File: src/rtl/router_pkg.sv
// router_pkg: shared flit definitions for the router tx/rx ports.
// Flit = {type[29:28], body[27:0]}; head body = {dst, len, seq}.
package router_pkg;

  localparam int FLIT_W   = 30;
  localparam int PLD_W    = 28;
  localparam int TYPE_LSB = 28;
  localparam int DST_LSB  = 20;
  localparam int LEN_LSB  = 16;
  localparam int SEQ_LSB  = 0;

  typedef enum logic [1:0] {
    FT_BODY     = 2'b00,
    FT_HEAD     = 2'b01,
    FT_TAIL     = 2'b10,
    FT_HEADTAIL = 2'b11
  } flit_type_e;

  typedef struct packed {
    logic [7:0]  dst;
    logic [3:0]  len;
    logic [15:0] seq;
  } hdr_t;

  function automatic logic [FLIT_W-1:0] mk_flit(
    flit_type_e       t,
    logic [PLD_W-1:0] body
  );
    return {t, body};
  endfunction

endpackage

File: src/rtl/router_flit_tx_if.sv
// router_flit_tx_if: packet source, payload and router-side flit/credit
// signals. master = source/router side, slave = router_flit_tx.
interface router_flit_tx_if;
  import router_pkg::*;

  logic              pkt_valid;
  logic              pkt_ready;
  logic [7:0]        pkt_dst;
  logic [3:0]        pkt_len;
  logic              pld_valid;
  logic              pld_ready;
  logic [PLD_W-1:0]  pld_data;
  logic              flit_valid;
  logic [FLIT_W-1:0] flit_data;
  logic              credit_ret;

  modport master (
    output pkt_valid, pkt_dst, pkt_len,
    output pld_valid, pld_data, credit_ret,
    input  pkt_ready, pld_ready,
    input  flit_valid, flit_data
  );

  modport slave (
    input  pkt_valid, pkt_dst, pkt_len,
    input  pld_valid, pld_data, credit_ret,
    output pkt_ready, pld_ready,
    output flit_valid, flit_data
  );

endinterface

File: src/rtl/credit_counter.sv
// credit_counter: up/down counter of free router buffer slots.
// Ports: clk, rst_n, inc (credit return), dec (flit sent), has_credit.
module credit_counter #(
  parameter int CREDITS = 4,
  parameter int CRED_W  = 3
) (
  input  logic clk,
  input  logic rst_n,
  input  logic inc,
  input  logic dec,
  output logic has_credit
);

  localparam logic [CRED_W-1:0] MAX = CRED_W'(CREDITS);

  logic [CRED_W-1:0] cnt_q, cnt_d;

  always_comb begin
    cnt_d = cnt_q;
    unique case ({inc, dec})
      2'b10: if (cnt_q != MAX) cnt_d = cnt_q + 1'b1;
      2'b01: if (cnt_q != '0)  cnt_d = cnt_q - 1'b1;
      default: ;
    endcase
  end

  always_ff @(posedge clk or negedge rst_n) begin
    if (!rst_n) cnt_q <= MAX;
    else        cnt_q <= cnt_d;
  end

  assign has_credit = (cnt_q != '0);

  // A return with every slot already free means the router
  // and this side disagree on buffer depth.
  a_no_overflow: assert property (
    @(posedge clk) disable iff (!rst_n)
      !(inc && !dec && cnt_q == MAX)
  ) else $warning("credit_ret with counter full");

endmodule

File: src/rtl/router_flit_tx.sv
// router_flit_tx: serializes packet descriptors + payload into
// head/body/tail flits under credit flow control. Ports: clk, rst_n, bus, busy.
module router_flit_tx #(
  parameter int FLIT_W  = router_pkg::FLIT_W,
  parameter int CREDITS = 4,
  parameter int CRED_W  = 3
) (
  input  logic            clk,
  input  logic            rst_n,
  router_flit_tx_if.slave bus,
  output logic            busy
);
  import router_pkg::*;

  typedef enum logic [1:0] {
    S_IDLE,
    S_HEAD,
    S_BODY
  } state_e;

  state_e            state_q, state_d;
  hdr_t              hdr_q, hdr_d;
  logic [15:0]       seq_q, seq_d;
  logic [3:0]        rem_q, rem_d;
  logic              flit_valid_q, flit_valid_d;
  logic [FLIT_W-1:0] flit_data_q, flit_data_d;

  logic has_credit;
  logic emit;
  logic pkt_hs;
  logic pld_hs;

  assign bus.pkt_ready = (state_q == S_IDLE);
  assign bus.pld_ready = (state_q == S_BODY) && has_credit;
  assign busy          = (state_q != S_IDLE);

  assign pkt_hs = bus.pkt_valid && bus.pkt_ready;
  assign pld_hs = bus.pld_valid && bus.pld_ready;

  assign bus.flit_valid = flit_valid_q;
  assign bus.flit_data  = flit_data_q;

  credit_counter #(
    .CREDITS (CREDITS),
    .CRED_W  (CRED_W)
  ) u_cred (
    .clk        (clk),
    .rst_n      (rst_n),
    .inc        (bus.credit_ret),
    .dec        (emit),
    .has_credit (has_credit)
  );

  always_comb begin
    state_d      = state_q;
    hdr_d        = hdr_q;
    seq_d        = seq_q;
    rem_d        = rem_q;
    flit_valid_d = 1'b0;
    flit_data_d  = flit_data_q;
    emit         = 1'b0;
    unique case (state_q)
      S_IDLE: begin
        if (pkt_hs) begin
          hdr_d.dst = bus.pkt_dst;
          hdr_d.len = bus.pkt_len;
          hdr_d.seq = seq_q;
          seq_d     = seq_q + 16'd1;
          state_d   = S_HEAD;
        end
      end
      S_HEAD: begin
        if (has_credit) begin
          emit         = 1'b1;
          flit_valid_d = 1'b1;
          if (hdr_q.len == 4'd0) begin
            flit_data_d = mk_flit(FT_HEADTAIL, hdr_q);
            state_d     = S_IDLE;
          end else begin
            flit_data_d = mk_flit(FT_HEAD, hdr_q);
            rem_d       = hdr_q.len;
            state_d     = S_BODY;
          end
        end
      end
      S_BODY: begin
        if (pld_hs) begin
          emit         = 1'b1;
          flit_valid_d = 1'b1;
          rem_d        = rem_q - 4'd1;
          if (rem_q == 4'd1) begin
            flit_data_d = mk_flit(FT_TAIL, bus.pld_data);
            state_d     = S_IDLE;
          end else begin
            flit_data_d = mk_flit(FT_BODY, bus.pld_data);
          end
        end
      end
      default: state_d = S_IDLE;
    endcase
  end

  always_ff @(posedge clk or negedge rst_n) begin
    if (!rst_n) begin
      state_q      <= S_IDLE;
      hdr_q        <= '0;
      seq_q        <= '0;
      rem_q        <= '0;
      flit_valid_q <= 1'b0;
      flit_data_q  <= '0;
    end else begin
      state_q      <= state_d;
      hdr_q        <= hdr_d;
      seq_q        <= seq_d;
      rem_q        <= rem_d;
      flit_valid_q <= flit_valid_d;
      flit_data_q  <= flit_data_d;
    end
  end

endmodule

File: src/flat_wrapper.sv
// flat-port wrapper written by rule: the top's interface ports become plain ports
module router_flit_tx_flat import router_pkg::*;
#(
  parameter int FLIT_W  = router_pkg::FLIT_W,
  parameter int CREDITS = 4,
  parameter int CRED_W  = 3
)
  (clk, rst_n, busy, bus_pkt_valid, bus_pkt_dst, bus_pkt_len, bus_pld_valid, bus_pld_data, bus_credit_ret, bus_pkt_ready, bus_pld_ready, bus_flit_valid, bus_flit_data);
  router_flit_tx_if bus_i ();
  input  logic clk;
  input  logic rst_n;
  output logic busy;
  input wire logic [$bits(bus_i.pkt_valid)-1:0] bus_pkt_valid;
  input wire logic [$bits(bus_i.pkt_dst)-1:0] bus_pkt_dst;
  input wire logic [$bits(bus_i.pkt_len)-1:0] bus_pkt_len;
  input wire logic [$bits(bus_i.pld_valid)-1:0] bus_pld_valid;
  input wire logic [$bits(bus_i.pld_data)-1:0] bus_pld_data;
  input wire logic [$bits(bus_i.credit_ret)-1:0] bus_credit_ret;
  output wire logic [$bits(bus_i.pkt_ready)-1:0] bus_pkt_ready;
  output wire logic [$bits(bus_i.pld_ready)-1:0] bus_pld_ready;
  output wire logic [$bits(bus_i.flit_valid)-1:0] bus_flit_valid;
  output wire logic [$bits(bus_i.flit_data)-1:0] bus_flit_data;
  assign bus_i.pkt_valid = bus_pkt_valid;
  assign bus_i.pkt_dst = bus_pkt_dst;
  assign bus_i.pkt_len = bus_pkt_len;
  assign bus_i.pld_valid = bus_pld_valid;
  assign bus_i.pld_data = bus_pld_data;
  assign bus_i.credit_ret = bus_credit_ret;
  assign bus_pkt_ready = bus_i.pkt_ready;
  assign bus_pld_ready = bus_i.pld_ready;
  assign bus_flit_valid = bus_i.flit_valid;
  assign bus_flit_data = bus_i.flit_data;
  router_flit_tx #(.FLIT_W(FLIT_W), .CREDITS(CREDITS), .CRED_W(CRED_W)) u_core (.clk(clk), .rst_n(rst_n), .bus(bus_i), .busy(busy));
endmodule
File: config.mk
export PLATFORM = asap7
export DESIGN_NAME = router_flit_tx_flat
export DESIGN_NICKNAME = d
export VERILOG_FILES = /design/src/rtl/router_pkg.sv /design/src/rtl/router_flit_tx_if.sv /design/src/rtl/credit_counter.sv /design/src/rtl/router_flit_tx.sv /design/src/flat_wrapper.sv
export SDC_FILE = /design/constraint.sdc
export NUM_CORES = 1
export LEC_CHECK = 0
export BUFFER_PORTS_ARGS = -buffer_cell BUFx2_ASAP7_75t_R
export CORE_MARGIN = 3
export CORE_UTILIZATION = 51
export CORNER = TC
export DETAILED_ROUTE_END_ITERATION = 10
export GPL_ROUTABILITY_DRIVEN = 0
export PLACE_DENSITY = 0.78
export SYNTH_ARGS = -nofsm -noshare
export SYNTH_HDL_FRONTEND = slang
export SYNTH_SLANG_ARGS = --single-unit
File: constraint.sdc
# times in ps, capacitances in fF
create_clock -name clk -period 300 [get_ports clk]
set_input_delay 15 -clock clk [delete_from_list [all_inputs] [get_ports clk]]
set_output_delay 15 -clock clk [all_outputs]
set_load 1 [all_outputs]
[Word level (Yosys, flattened, before mapping)]
Index checks and enable logic that the tools add are counted.
Word-level totals
  bits in registers: 84
  output and inout port bits: 34
  word-level logic and storage cells: 61
Operators by class
  add/subtract/negate cells: 4
  equality and inequality tests: 13
  multiplexer cells: 21
  reductions and logical operators: 14
Operator list (number)
  two-way mux 30 bit: 4
  one-hot mux 30 bit (2 select lines): 1
  adder 16 x 1 -> 16 bit, second input constant: 1
  two-way mux 4 bit: 3
  two-way mux 2 bit: 5
  inequality test 2 bit, second input constant: 4
  one-hot mux 4 bit (2 select lines): 1
  AND reduction 4 bit: 2
  two-way mux 3 bit: 2
  inequality test 2 x 1 -> 1 bit, second input constant: 3
  one-hot mux 2 bit (3 select lines): 1
  one-hot mux 3 bit (2 select lines): 1
  AND reduction 3 bit: 2
  nonzero test 2 bit: 3
  == test 2 x 1 -> 1 bit, second input constant: 2
  == test 2 bit, second input constant: 2
  == test 4 x 1 -> 1 bit, second input constant: 1
  logical NOT 4 bit: 1
  subtractor 4 x 1 -> 4 bit, second input constant: 1
  adder 3 x 1 -> 3 bit, second input constant: 1
  logical AND 1 bit: 3
  inequality test 3 bit, second input constant: 1
  nonzero test 3 bit: 1
  subtractor 3 x 1 -> 3 bit, second input constant: 1
  other kinds (4): 5

[Depth between registers and ports, before layout]
Gate-level depths: netlist of run 1.
  word-level depth: 8
  gate-level depth with buffers: 8

[By module]
A second synthesis of run 1 with hierarchy kept.
Unflattened totals
  cells, all modules: 417
  area total of the unflattened synthesis: 61.557 µm²
By module, submodules not included
  router_flit_tx: instances 1, cells each 390, area each 58.378 µm², seq. area each 30.705 µm²
  credit_counter: instances 1, cells each 27, area each 3.178 µm², seq. area each 1.137 µm²

[Worst setup path after synthesis of run 1]
Ideal clock, no wire load.
  path type: register to register
  start: register u_core.seq_q[2]
  end: register u_core.seq_q[11]
  arrival time: 274.2 ps
  required time: 281.1 ps
  slack: 6.9 ps
  stages on the path, launching flop included: 7
  buffers on the path: 1
  clock period less this slack: 293.1 ps
  cell sequence: DFFASRHQNx1 OR3x1 OR5x1 BUFx3 OR3x1 OR2x2 XOR2x2
On the way
  longest elaborated chain between the ends: 1
RTL lines
  start: declaration: RTL line router_flit_tx.sv:23  | logic [15:0] seq_q, seq_d;
  start signal: assignment: RTL line router_flit_tx.sv:114  | seq_q <= seq_d;
  adder 16 x 1 -> 16 bit: RTL line router_flit_tx.sv:68  | seq_d = seq_q + 16'd1;
No other way between the ends.
A chain may end at the register's enable or synchronous reset.

[Worst setup path in the final report of run 1]
  start: register u_core.state_q[1]
  end: register u_core.flit_data_q[9], in the netlist u_core.bus.flit_data[9]
On the way
  longest elaborated chain between the ends: 5
  elaborated cells between the ends (all ways): 9
RTL lines
  start: declaration: RTL line router_flit_tx.sv:21  | state_e state_q, state_d;
  start signal: assignment: RTL line router_flit_tx.sv:112  | state_q <= state_d;
  == test 2 bit: RTL line router_flit_tx.sv:34, router_flit_tx.sv:62
  logical AND 1 bit: RTL line router_flit_tx.sv:34  | assign bus.pld_ready = (state_q == S_BODY) && has_credit;
  logical AND 1 bit: RTL line router_flit_tx.sv:38  | assign pld_hs = bus.pld_valid && bus.pld_ready;
  inequality test 2 x 1 -> 1 bit (no source line)
  AND reduction 3 bit (no source line)
  end signal: assignment: RTL line router_flit_tx.sv:117  | flit_data_q <= flit_data_d;
  end: declaration: RTL line router_flit_tx.sv:26  | logic [FLIT_W-1:0] flit_data_q, flit_data_d;
Parallel ways exist; a longest one is shown, timed or not.

==> flow_summary.toml, run 1 <==
[min_path]
worstHoldPathCells = 3
timing.hold.worst.class = "in2reg"
holdPathEnd = "u_core.u_cred.cnt_q[0]"
hp-start = "bus_credit_ret"

[global_route]
overflow = 0
grt_pass1_wl_um = 2050
track_usage = 0.0552
grt_pass1_vias = 3959
grt_start_max_net_pins = 36

[floorplanning]
die_width_um = 16.8
dieArea_um2 = 283
start_util = 0.527
rows = 39
ioPinCount = 79
core_um2 = 114
die_h_um = 16.8

[route]
dr.pass1.iters = 4
viasPerCell = 6.29
ant_nets = 0
wl_m2_um = 467
num_vias = 4375
routed-wl-m4_um = 152
drt_iter0_markers = 110
dr_wl_m3_um = 582
drc_errors = 0
wl_per_cell_um = 1.85
wl_um = 1280

[critical_path]
critical_path_class = "reg2reg"
crit_chain = "BUFx3 > AND2x2 > OAI21x1 > INVx3 > OA211x2 > AOI21x1"
worst_setup_path_start_kind = "flop"
cp_top_family = "compound AO/OA/AOI/OAI gates"
worst-r2r-cell-count = 6
cpPeakStageDelay_ps = 79
cpMaxStageDelayCell = "DFFASRHQNx1"
endpoint_kind = "flop"
critical_path_required_ps = 344
worstPathMaxFanout = 34
crit_buf_inv = 2
r2r_end = "u_core.bus.flit_data[9]"
ff2ff_setup_slack_ps = 8
r2r-start = "u_core.state_q[1]"
cp.arrival_ps = 336

[logic_synthesis]
synth_flop_cell = "DFFASRHQNx1"
synth_area_per_cell_um2 = 0.156
synth_seq_cells = 84
ys_types = 29
yosysTopAreaCell = "DFFASRHQNx1"
synth_top_area_frac = 0.532
synthCells = 383
synth-warning-count = 1
synth_area_um2 = 59.9
seq_area_frac_synth = 0.532
ys_async_sr_fraction = 1.00
synth_area_leaders = "DFFASRHQNx1 53%, AOI21x1 9.0%, OA211x2 6.4%"

[cts]
clock_path_buffers = 2
cts_root_buf = "BUFx4"
cts_tree = "built"
cts.sinks = 84
clock_latency_ps = 63
cts_buffers = 9
path_clk_slew_ps = 23
cts.htree.levels = 3

[timing]
slew_violations = 0
clock_skew_ps = 3.64
max_freq_mhz = 3430
worst_pin_slew_ps = 131
setup_tns_ps = 0
relSlewSlack = 0.590
hold_viol_final = 0
rsz0062_at_grt = "false"
fin_crit_sh = 0.973
setup_ws_ps = 8.21
setup_violations = 0
fin_crit_ps = 292

[power_and_ir_drop]
p_int_mw = 1.03
peakVddDrop_mv = 10.6
p_per_area_mw_per_mm2 = 21200
combPwrFrac = 0.466
p_sw_mw = 0.614
clock_power_share = 0.120
p_total_mw = 1.65
leakagePower_nw = 52.0
p_sw_frac = 0.373
sequentialPowerShare = 0.414

[final_layout]
finalNetCount = 658
mostFrequentLayoutCells = "137 x BUFx2, 84 x DFFASRHQNx1, 84 x TIEHIx1"
mostFrequentLayoutCell = "BUFx2"
drive_above_1_share = 0.418
num_antenna_cells = 0
area.growth.synth_to_final_pct = 29.8

[status]
status = "completed"

[place]
portBuffers = 78
hpwl_um = 970
dpl_worst_slack_ps = 18.2

[flow_run]
cap_violations = 0
-- synth_stat cells (all sizes together) (3+ instances only) --
| library cell | number |
|---|---|
| OA211 | 33 |
| XNOR2 | 3 |
| DFFASRHQN | 84 |
| AO21 | 19 |
| OA21 | 4 |
| BUF | 22 |
| XOR2 | 10 |
| AO32 | 3 |
| OR3 | 12 |
| NOR2 | 13 |
| OAI21 | 7 |
| OR2 | 4 |
| AND2 | 27 |
| AOI21 | 46 |
| INV | 47 |
| AND3 | 5 |
| NAND2 | 33 |
-- state kept, by name, summed over array words and instances, names as in the netlist --
register / cells
u_core.bus.flit_data: 30
u_core.bus.flit_valid: 1
u_core.hdr_q: 28
u_core.rem_q: 4
u_core.seq_q: 16
u_core.state_q: 2
u_core.u_cred.cnt_q: 3
-- layout make-up --
cell class	instances	area (µm²)
tie cells	84	3.67
flip-flops and latches	84	31.8
multi-input cells	229	24.0
fillers	547	36.0
clock buffers	14	1.59
repair buffers	158	12.1
well taps	78	2.27
inverters	47	2.11
clock inverters	1	0.0729
-- through the flow --
stage	std cells	utilization	area, µm²	hold slack (ps)
after floorplan	466	-	63.5	-11.7
after global placement	620	0.630	71.6	40.0
after detailed placement	620	0.630	71.6	40.1
after CTS	693	0.682	77.6	0.117
after global routing	695	0.683	77.7	1.07
final	695	0.683	77.7	3.95
-- per-layer routing --
| layer | GRT usage | up-vias | part of all wire |
|---|---|---|---|
| M1 | - | 1645 | - |
| M5 | 0.0240 | 0 | 0.062 |
| M4 | 0.0198 | 53 | 0.12 |
| M3 | 0.101 | 295 | 0.45 |
| M7 | 0 | - | 0 |
| M2 | 0.126 | 2382 | 0.36 |
| M6 | 0 | 0 | 0 |
-- worst min-delay path: stages --
cell,delay (ps)
BUFx2,19
XOR2x2,27
OA21x2,22
-- cell families after synthesis --
group                     Yosys count  share of synthesized area
other                               1                   0.000730
and+or+nand+nor                   102                      0.154
AOI/OAI and AO/OA                 114                      0.213
buffers and inverters              69                     0.0667
DFF                                84                      0.532
xor gates and xnor gates           13                     0.0348
-- what timing repair did --
action | in CTS | in global routing
hold buffers | 56 | 1
resized for setup | 0 | 0
pin swaps | 0 | 0
setup buffers | 2 | 1
endpoints found under the setup margin | 1 | 1
endpoints found under the hold margin | 79 | 2
-- how the worst max path moves through the flow --
stage	startpoint	depth (start not counted)	endpoint	slack, ps
floorplan	u_core.seq_q[2]	6	u_core.seq_q[11]	7
global route	u_core.state_q[1]	5	bus_pld_ready	3
detailed placement	u_core.state_q[0]	6	u_core.bus.flit_data[9]	18
global placement	u_core.state_q[0]	6	u_core.bus.flit_data[8]	19
finish	u_core.state_q[1]	6	u_core.bus.flit_data[9]	8
CTS	u_core.state_q[1]	5	bus_pld_ready	7
-- power groups by stage --
stage	combinational [mW]	clock (mW)	sequential, mW
after floorplan	0.588	0	0.678
after detailed placement	0.747	0	0.695
after CTS	0.769	0.200	0.682
after global routing	0.813	0.210	0.691
final	0.767	0.197	0.682
after global placement	0.737	0	0.691
No activity file was read; power rests on OpenSTA's default activity.
==> run 2: changes to the inputs <==
Settings changed: CORE_UTILIZATION 51 to 53, CTS_BUF_LIST set to BUFx8_ASAP7_75t_R, PLACE_DENSITY 0.78 to 0.8.
==> run 2 against run 1 <==
  * Non-clock buffer count down 36
  * Wire length down 3.1%
  * Worst hold slack worse by 2.3 ps
  * Global-route usage down 0.079 points
  * Critical endpoint is now u_core.bus.flit_data[11]
  * Sequential share of layout area up 1.3 points
  * Via count down 4.6%
  * Largest power group unchanged
==> flow_summary.toml, run 2 (same netlist as run 1, synthesis figures left out) <==
[power_and_ir_drop]
leakagePower_nw = 49.8
p_per_area_mw_per_mm2 = 22000
p_total_mw = 1.66
p_sw_frac = 0.368
p_int_mw = 1.05
clock_power_share = 0.142
peakVddDrop_mv = 9.63
combPwrFrac = 0.442
sequentialPowerShare = 0.416
p_sw_mw = 0.611

[cts]
cts_root_buf = "BUFx8"
clock_path_buffers = 2
cts_buffers = 9
clock_latency_ps = 54
postCtsSetupBuffers = 0
cts.sinks = 84
cts_resized = 0
cts.htree.levels = 3
cts_tree = "built"
path_clk_slew_ps = 16

[floorplanning]
dieArea_um2 = 277
die_width_um = 16.6
start_util = 0.552
core_um2 = 109
die_h_um = 16.6
rows = 38
ioPinCount = 79

[final_layout]
mostFrequentLayoutCell = "BUFx2"
drive_above_1_share = 0.376
area.growth.synth_to_final_pct = 25.8
mostFrequentLayoutCells = "103 x BUFx2, 84 x DFFASRHQNx1, 84 x TIEHIx1"
multi_input_comb_area_um2 = 24.0
final-seq-area_um2 = 31.8
filler_cell_count = 564
utilization = 0.694
largest_reg_flops = 30
finalNetCount = 622
num_antenna_cells = 0

[timing]
setup_tns_ps = 0
relSlewSlack = 0.653
setup_violations = 0
rsz0062_at_grt = "false"
fin_crit_ps = 291
clock_skew_ps = 3.61
max_freq_mhz = 3440
worst_pin_slew_ps = 111
hold_viol_final = 0
slew_violations = 0
fin_crit_sh = 0.970

[route]
viasPerCell = 6.34
wl_um = 1240
num_vias = 4173
ant_nets = 0
wl_per_cell_um = 1.89
drc_errors = 0
dr.pass1.iters = 4
drt_iter0_markers = 85

[global_route]
grt_use_m2 = 0.124
busiest_layer = "M2"
overflow = 0
grt_pass1_vias = 3791
grtUsagem3 = 0.0959
grt_start_max_net_pins = 39
grt_util_m4 = 0.0211
grt_pass1_wl_um = 1990
track_usage = 0.0544

[status]
status = "completed"

[place]
portBuffers = 78
hpwl_um = 956

[flow_run]
cap_violations = 0

[critical_path]
worst_setup_path_start_kind = "flop"
critical_path_required_ps = 333
worstPathMaxFanout = 34
critical_path_class = "reg2reg"
cp.arrival_ps = 324
ff2ff_setup_slack_ps = 9
endpoint_kind = "flop"

[min_path]
timing.hold.worst.class = "in2reg"
==> run 2: power by group through the flow <==
stage                     logic (mW)  registers (mW)  clock network, mW
final                          0.734           0.690              0.236
after global routing           0.780           0.700              0.250
after CTS                      0.742           0.690              0.238
after detailed placement       0.734           0.698                  0
after global placement         0.723           0.694                  0
after floorplan                0.588           0.678                  0
==> run 2: per-stage QoR <==
step / worst slack (ps) / hold WS [ps] / cells / cell area [µm²]
after floorplan: 6.88 / -11.7 / 466 / 63.5
after global placement: 18.3 / 39.8 / 617 / 71.3
after detailed placement: 15.9 / 39.8 / 617 / 71.3
after CTS: 14.4 / 0.365 / 657 / 75.2
after global routing: 0.591 / 0.0918 / 658 / 75.3
final: 8.90 / 1.64 / 658 / 75.3
==> run 2: layout make-up <==
type	instances	area share
clock buffers	11	0.0256
clock inverters	5	0.00329
inverters	47	0.0281
multi-input cells	229	0.319
flip-flops and latches	84	0.423
well taps	76	0.0294
tie cells	84	0.0488
repair buffers	122	0.123
==> run 2: path summary, 6_finish.rpt <==
kind	startpoint	to	depth (start not counted)
worst max-delay path	u_core.state_q[0]	u_core.bus.flit_data[11]	6
worst min-delay path	bus_pkt_dst[5]	u_core.hdr_q[25]	3
worst max register to register	u_core.state_q[0]	u_core.bus.flit_data[11]	6
worst min register to register	u_core.hdr_q[15]	u_core.hdr_q[15]	1
max in group asynchronous	rst_n	u_core.bus.flit_data[8]	5
min in group asynchronous	rst_n	u_core.u_cred.cnt_q[2]	4
==> run 2: per-layer routing <==
| metal | vias to the layer above | wire length, µm |
|---|---|---|
| M7 | - | 0 |
| M6 | 0 | 0 |
| M5 | 2 | 77 |
| M4 | 62 | 142 |
| M3 | 262 | 571 |
| M2 | 2273 | 451 |
| M1 | 1574 | - |
==> run 2: what timing repair did <==
action / CTS / global route
hold buffers: 24 / 1
endpoints found under the setup margin: 0 / 0
hold endpoints to repair: 39 / 1
==> run 2: critical path, stage by stage, from the launching register on <==
cell	delay, ps
DFFASRHQNx1	82
INVx1	25
AND2x2	31
OAI21x1	24
INVx3	32
OA211x2	54
AOI21x1	13
==> run 3: changes to the inputs <==
Settings changed: ABC_AREA set to 1.
==> run 3 against run 2 <==
  * Sequential cell count is the same
  * Largest cell class unchanged
  * Clock-buffer cell count down 1
  * First-iteration DRC count increased by 41%
  * Area after synthesis is 7.9% higher
  * Via count grew 6.7%
  * Global-route usage is 0.20 points higher
  * Sequential share of layout area decreased by 2.9 points
  * Sequential power decreased by 10%
  * Die area rose by 5.0%
  * Critical path depth unchanged
  * Largest power group unchanged
  * Clock power barely moved
==> flow_summary.toml, run 3 <==
[status]
status = "completed"

[cts]
cts_tree = "built"
clock_path_buffers = 2
clock_latency_ps = 55
cts_root_buf = "BUFx8"
cts_buffers = 9
path_clk_slew_ps = 16
cts_resized = 0
cts.htree.levels = 3
cts.sinks = 84

[route]
wl_m2_um = 473
wl_per_cell_um = 1.78
drt_iter0_markers = 120
dr_wl_m3_um = 587
viasPerCell = 5.99
drc_errors = 0
wl_um = 1320
ant_nets = 0
dr.pass1.iters = 2
num_vias = 4454
routed-wl-m4_um = 154

[floorplanning]
dieArea_um2 = 290
core_um2 = 119
ioPinCount = 79
rows = 40
start_util = 0.543
die_h_um = 17.0
die_width_um = 17.0

[critical_path]
worst_setup_path_start_kind = "flop"
ff2ff_setup_slack_ps = 11
endpoint_kind = "flop"
critical_path_class = "reg2reg"
cp.arrival_ps = 320
critical_path_required_ps = 332
worstPathMaxFanout = 39

[timing]
setup_ws_ps = 11.4
fin_crit_sh = 0.962
clock_skew_ps = 3.82
relSlewSlack = 0.481
setup_tns_ps = 0
hold_viol_final = 0
max_freq_mhz = 3470
setup_violations = 0
rsz0062_at_grt = "false"
worst_pin_slew_ps = 166
slew_violations = 0
fin_crit_ps = 289
hold_ws_ps = 1.98

[logic_synthesis]
synth-warning-count = 1
seq_area_frac_synth = 0.493
synth_flop_cell = "DFFASRHQNx1"
synthTopCellsByCount = "94 x NOR2x1, 86 x AO21x1, 84 x DFFASRHQNx1, 60 x INVx1, 17 x NAND2x1"
synth_area_um2 = 64.6
synth_seq_cells = 84
synthCells = 446
synth_area_per_cell_um2 = 0.145
yosysTopAreaCell = "DFFASRHQNx1"
synth_area_leaders = "DFFASRHQNx1 49%, NOR2x1 13%, AO21x1 12%"
ys_async_sr_fraction = 1.00
synth_top_area_frac = 0.493
ys_types = 33
yosysMostFrequentCell = "NOR2x1"

[final_layout]
mostFrequentLayoutCells = "128 x BUFx2, 94 x NOR2x1, 86 x AO21x1"
largest_reg_flops = 30
drive_above_1_share = 0.284
multi_input_comb_area_um2 = 27.5
mostFrequentLayoutCell = "BUFx2"
filler_cell_count = 620
area.growth.synth_to_final_pct = 25.1
stdcell_area_um2 = 80.9
utilization = 0.680
num_antenna_cells = 0
final-seq-area_um2 = 31.8
finalNetCount = 703

[power_and_ir_drop]
p_int_mw = 1.05
sequentialPowerShare = 0.343
combPwrFrac = 0.528
p_sw_mw = 0.758
p_sw_frac = 0.418
p_per_area_mw_per_mm2 = 22400
clock_power_share = 0.129
peakVddDrop_mv = 14.2
leakagePower_nw = 52.3

[place]
portBuffers = 78
dpl_cell_area_um2 = 75.0
hpwl_um = 1020
dpl_worst_slack_ps = 13.4

[global_route]
track_usage = 0.0564
grt_pass1_wl_um = 2100
grt_start_max_net_pins = 51
grt_pass1_vias = 4260
overflow = 0

[flow_run]
cap_violations = 0

[min_path]
timing.hold.worst.class = "in2async"
[run 3: cell count changes after synthesis, sizes merged, moves of 17 or more]
cell / change
NOR2: +84
INV: +17
AO21: +67
AOI21: -36
AND2: -20
OA211: -33
[run 3: cell families (layout without fill, tap and decap cells)]
logic type,count (synthesis),count (layout),synth area share
AOI/OAI and AO/OA,115,115,0.169
xor gates and xnor gates,13,13,0.0327
buffers and inverters,85,219,0.0821
DFF,84,84,0.493
other,1,84,0.000677
and+or+nand+nor,148,148,0.223
[run 3: area by class of cell]
class                      instances  share of cell area
sequential                        84               0.394
tie                               84              0.0454
clock buffer                      10              0.0216
timing repair buffer             139               0.130
clock inverter                     6             0.00469
tap                               80              0.0288
inverter                          64              0.0362
multi-input combinational        276               0.339
[run 3: final timing paths]
path / from / endpoint / cells past startpoint
max: u_core.u_cred.cnt_q[0] / u_core.bus.flit_data[29] / 6
min: rst_n / u_core.u_cred.cnt_q[1] / 2
max reg2reg: u_core.u_cred.cnt_q[0] / u_core.bus.flit_data[29] / 6
min reg2reg: u_core.seq_q[10] / u_core.seq_q[10] / 1
max in group asynchronous: rst_n / u_core.seq_q[1] / 3
min in group clk: bus_pld_data[15] / u_core.bus.flit_data[15] / 3
[run 3: power groups by stage]
stage	Sequential [mW]	Clock (mW)	Combinational, mW
2_1_floorplan	0.613	0	0.847
3_3_place_gp	0.629	0	0.927
3_5_place_dp	0.632	0	0.940
4_1_cts	0.625	0.237	0.953
5_1_grt	0.629	0.248	1.01
6_report	0.621	0.234	0.956
[run 3: metrics by stage]
stage / power [mW] / std cells
floorplan: 1.46 / 529
global placement: 1.56 / 676
detailed placement: 1.57 / 676
CTS: 1.82 / 742
global route: 1.89 / 743
finish: 1.81 / 743
[run 3: worst max-delay path: stages, from the launching register on]
cell and delay (ps):
DFFASRHQNx1 86, NAND2x2 37, NOR2x2 25, NOR3x2 25, BUFx6f 39, OAI21x1 23
OAI22x1 15
[run 3: metal layers]
layer  part of all wire  global-route usage  up-vias
M7                    0                   0        -
M6                    0                   0        0
M5                0.079              0.0298        0
M4                 0.12              0.0220       75
M3                 0.45               0.102      302
M2                 0.36               0.125     2342
M1                    -                   -     1735
[run 3: what timing repair did]
item	in CTS	in global routing
hold endpoints to repair	69	0
hold buffers	50	0
setup buffers	0	1
endpoints found under the setup margin	0	4
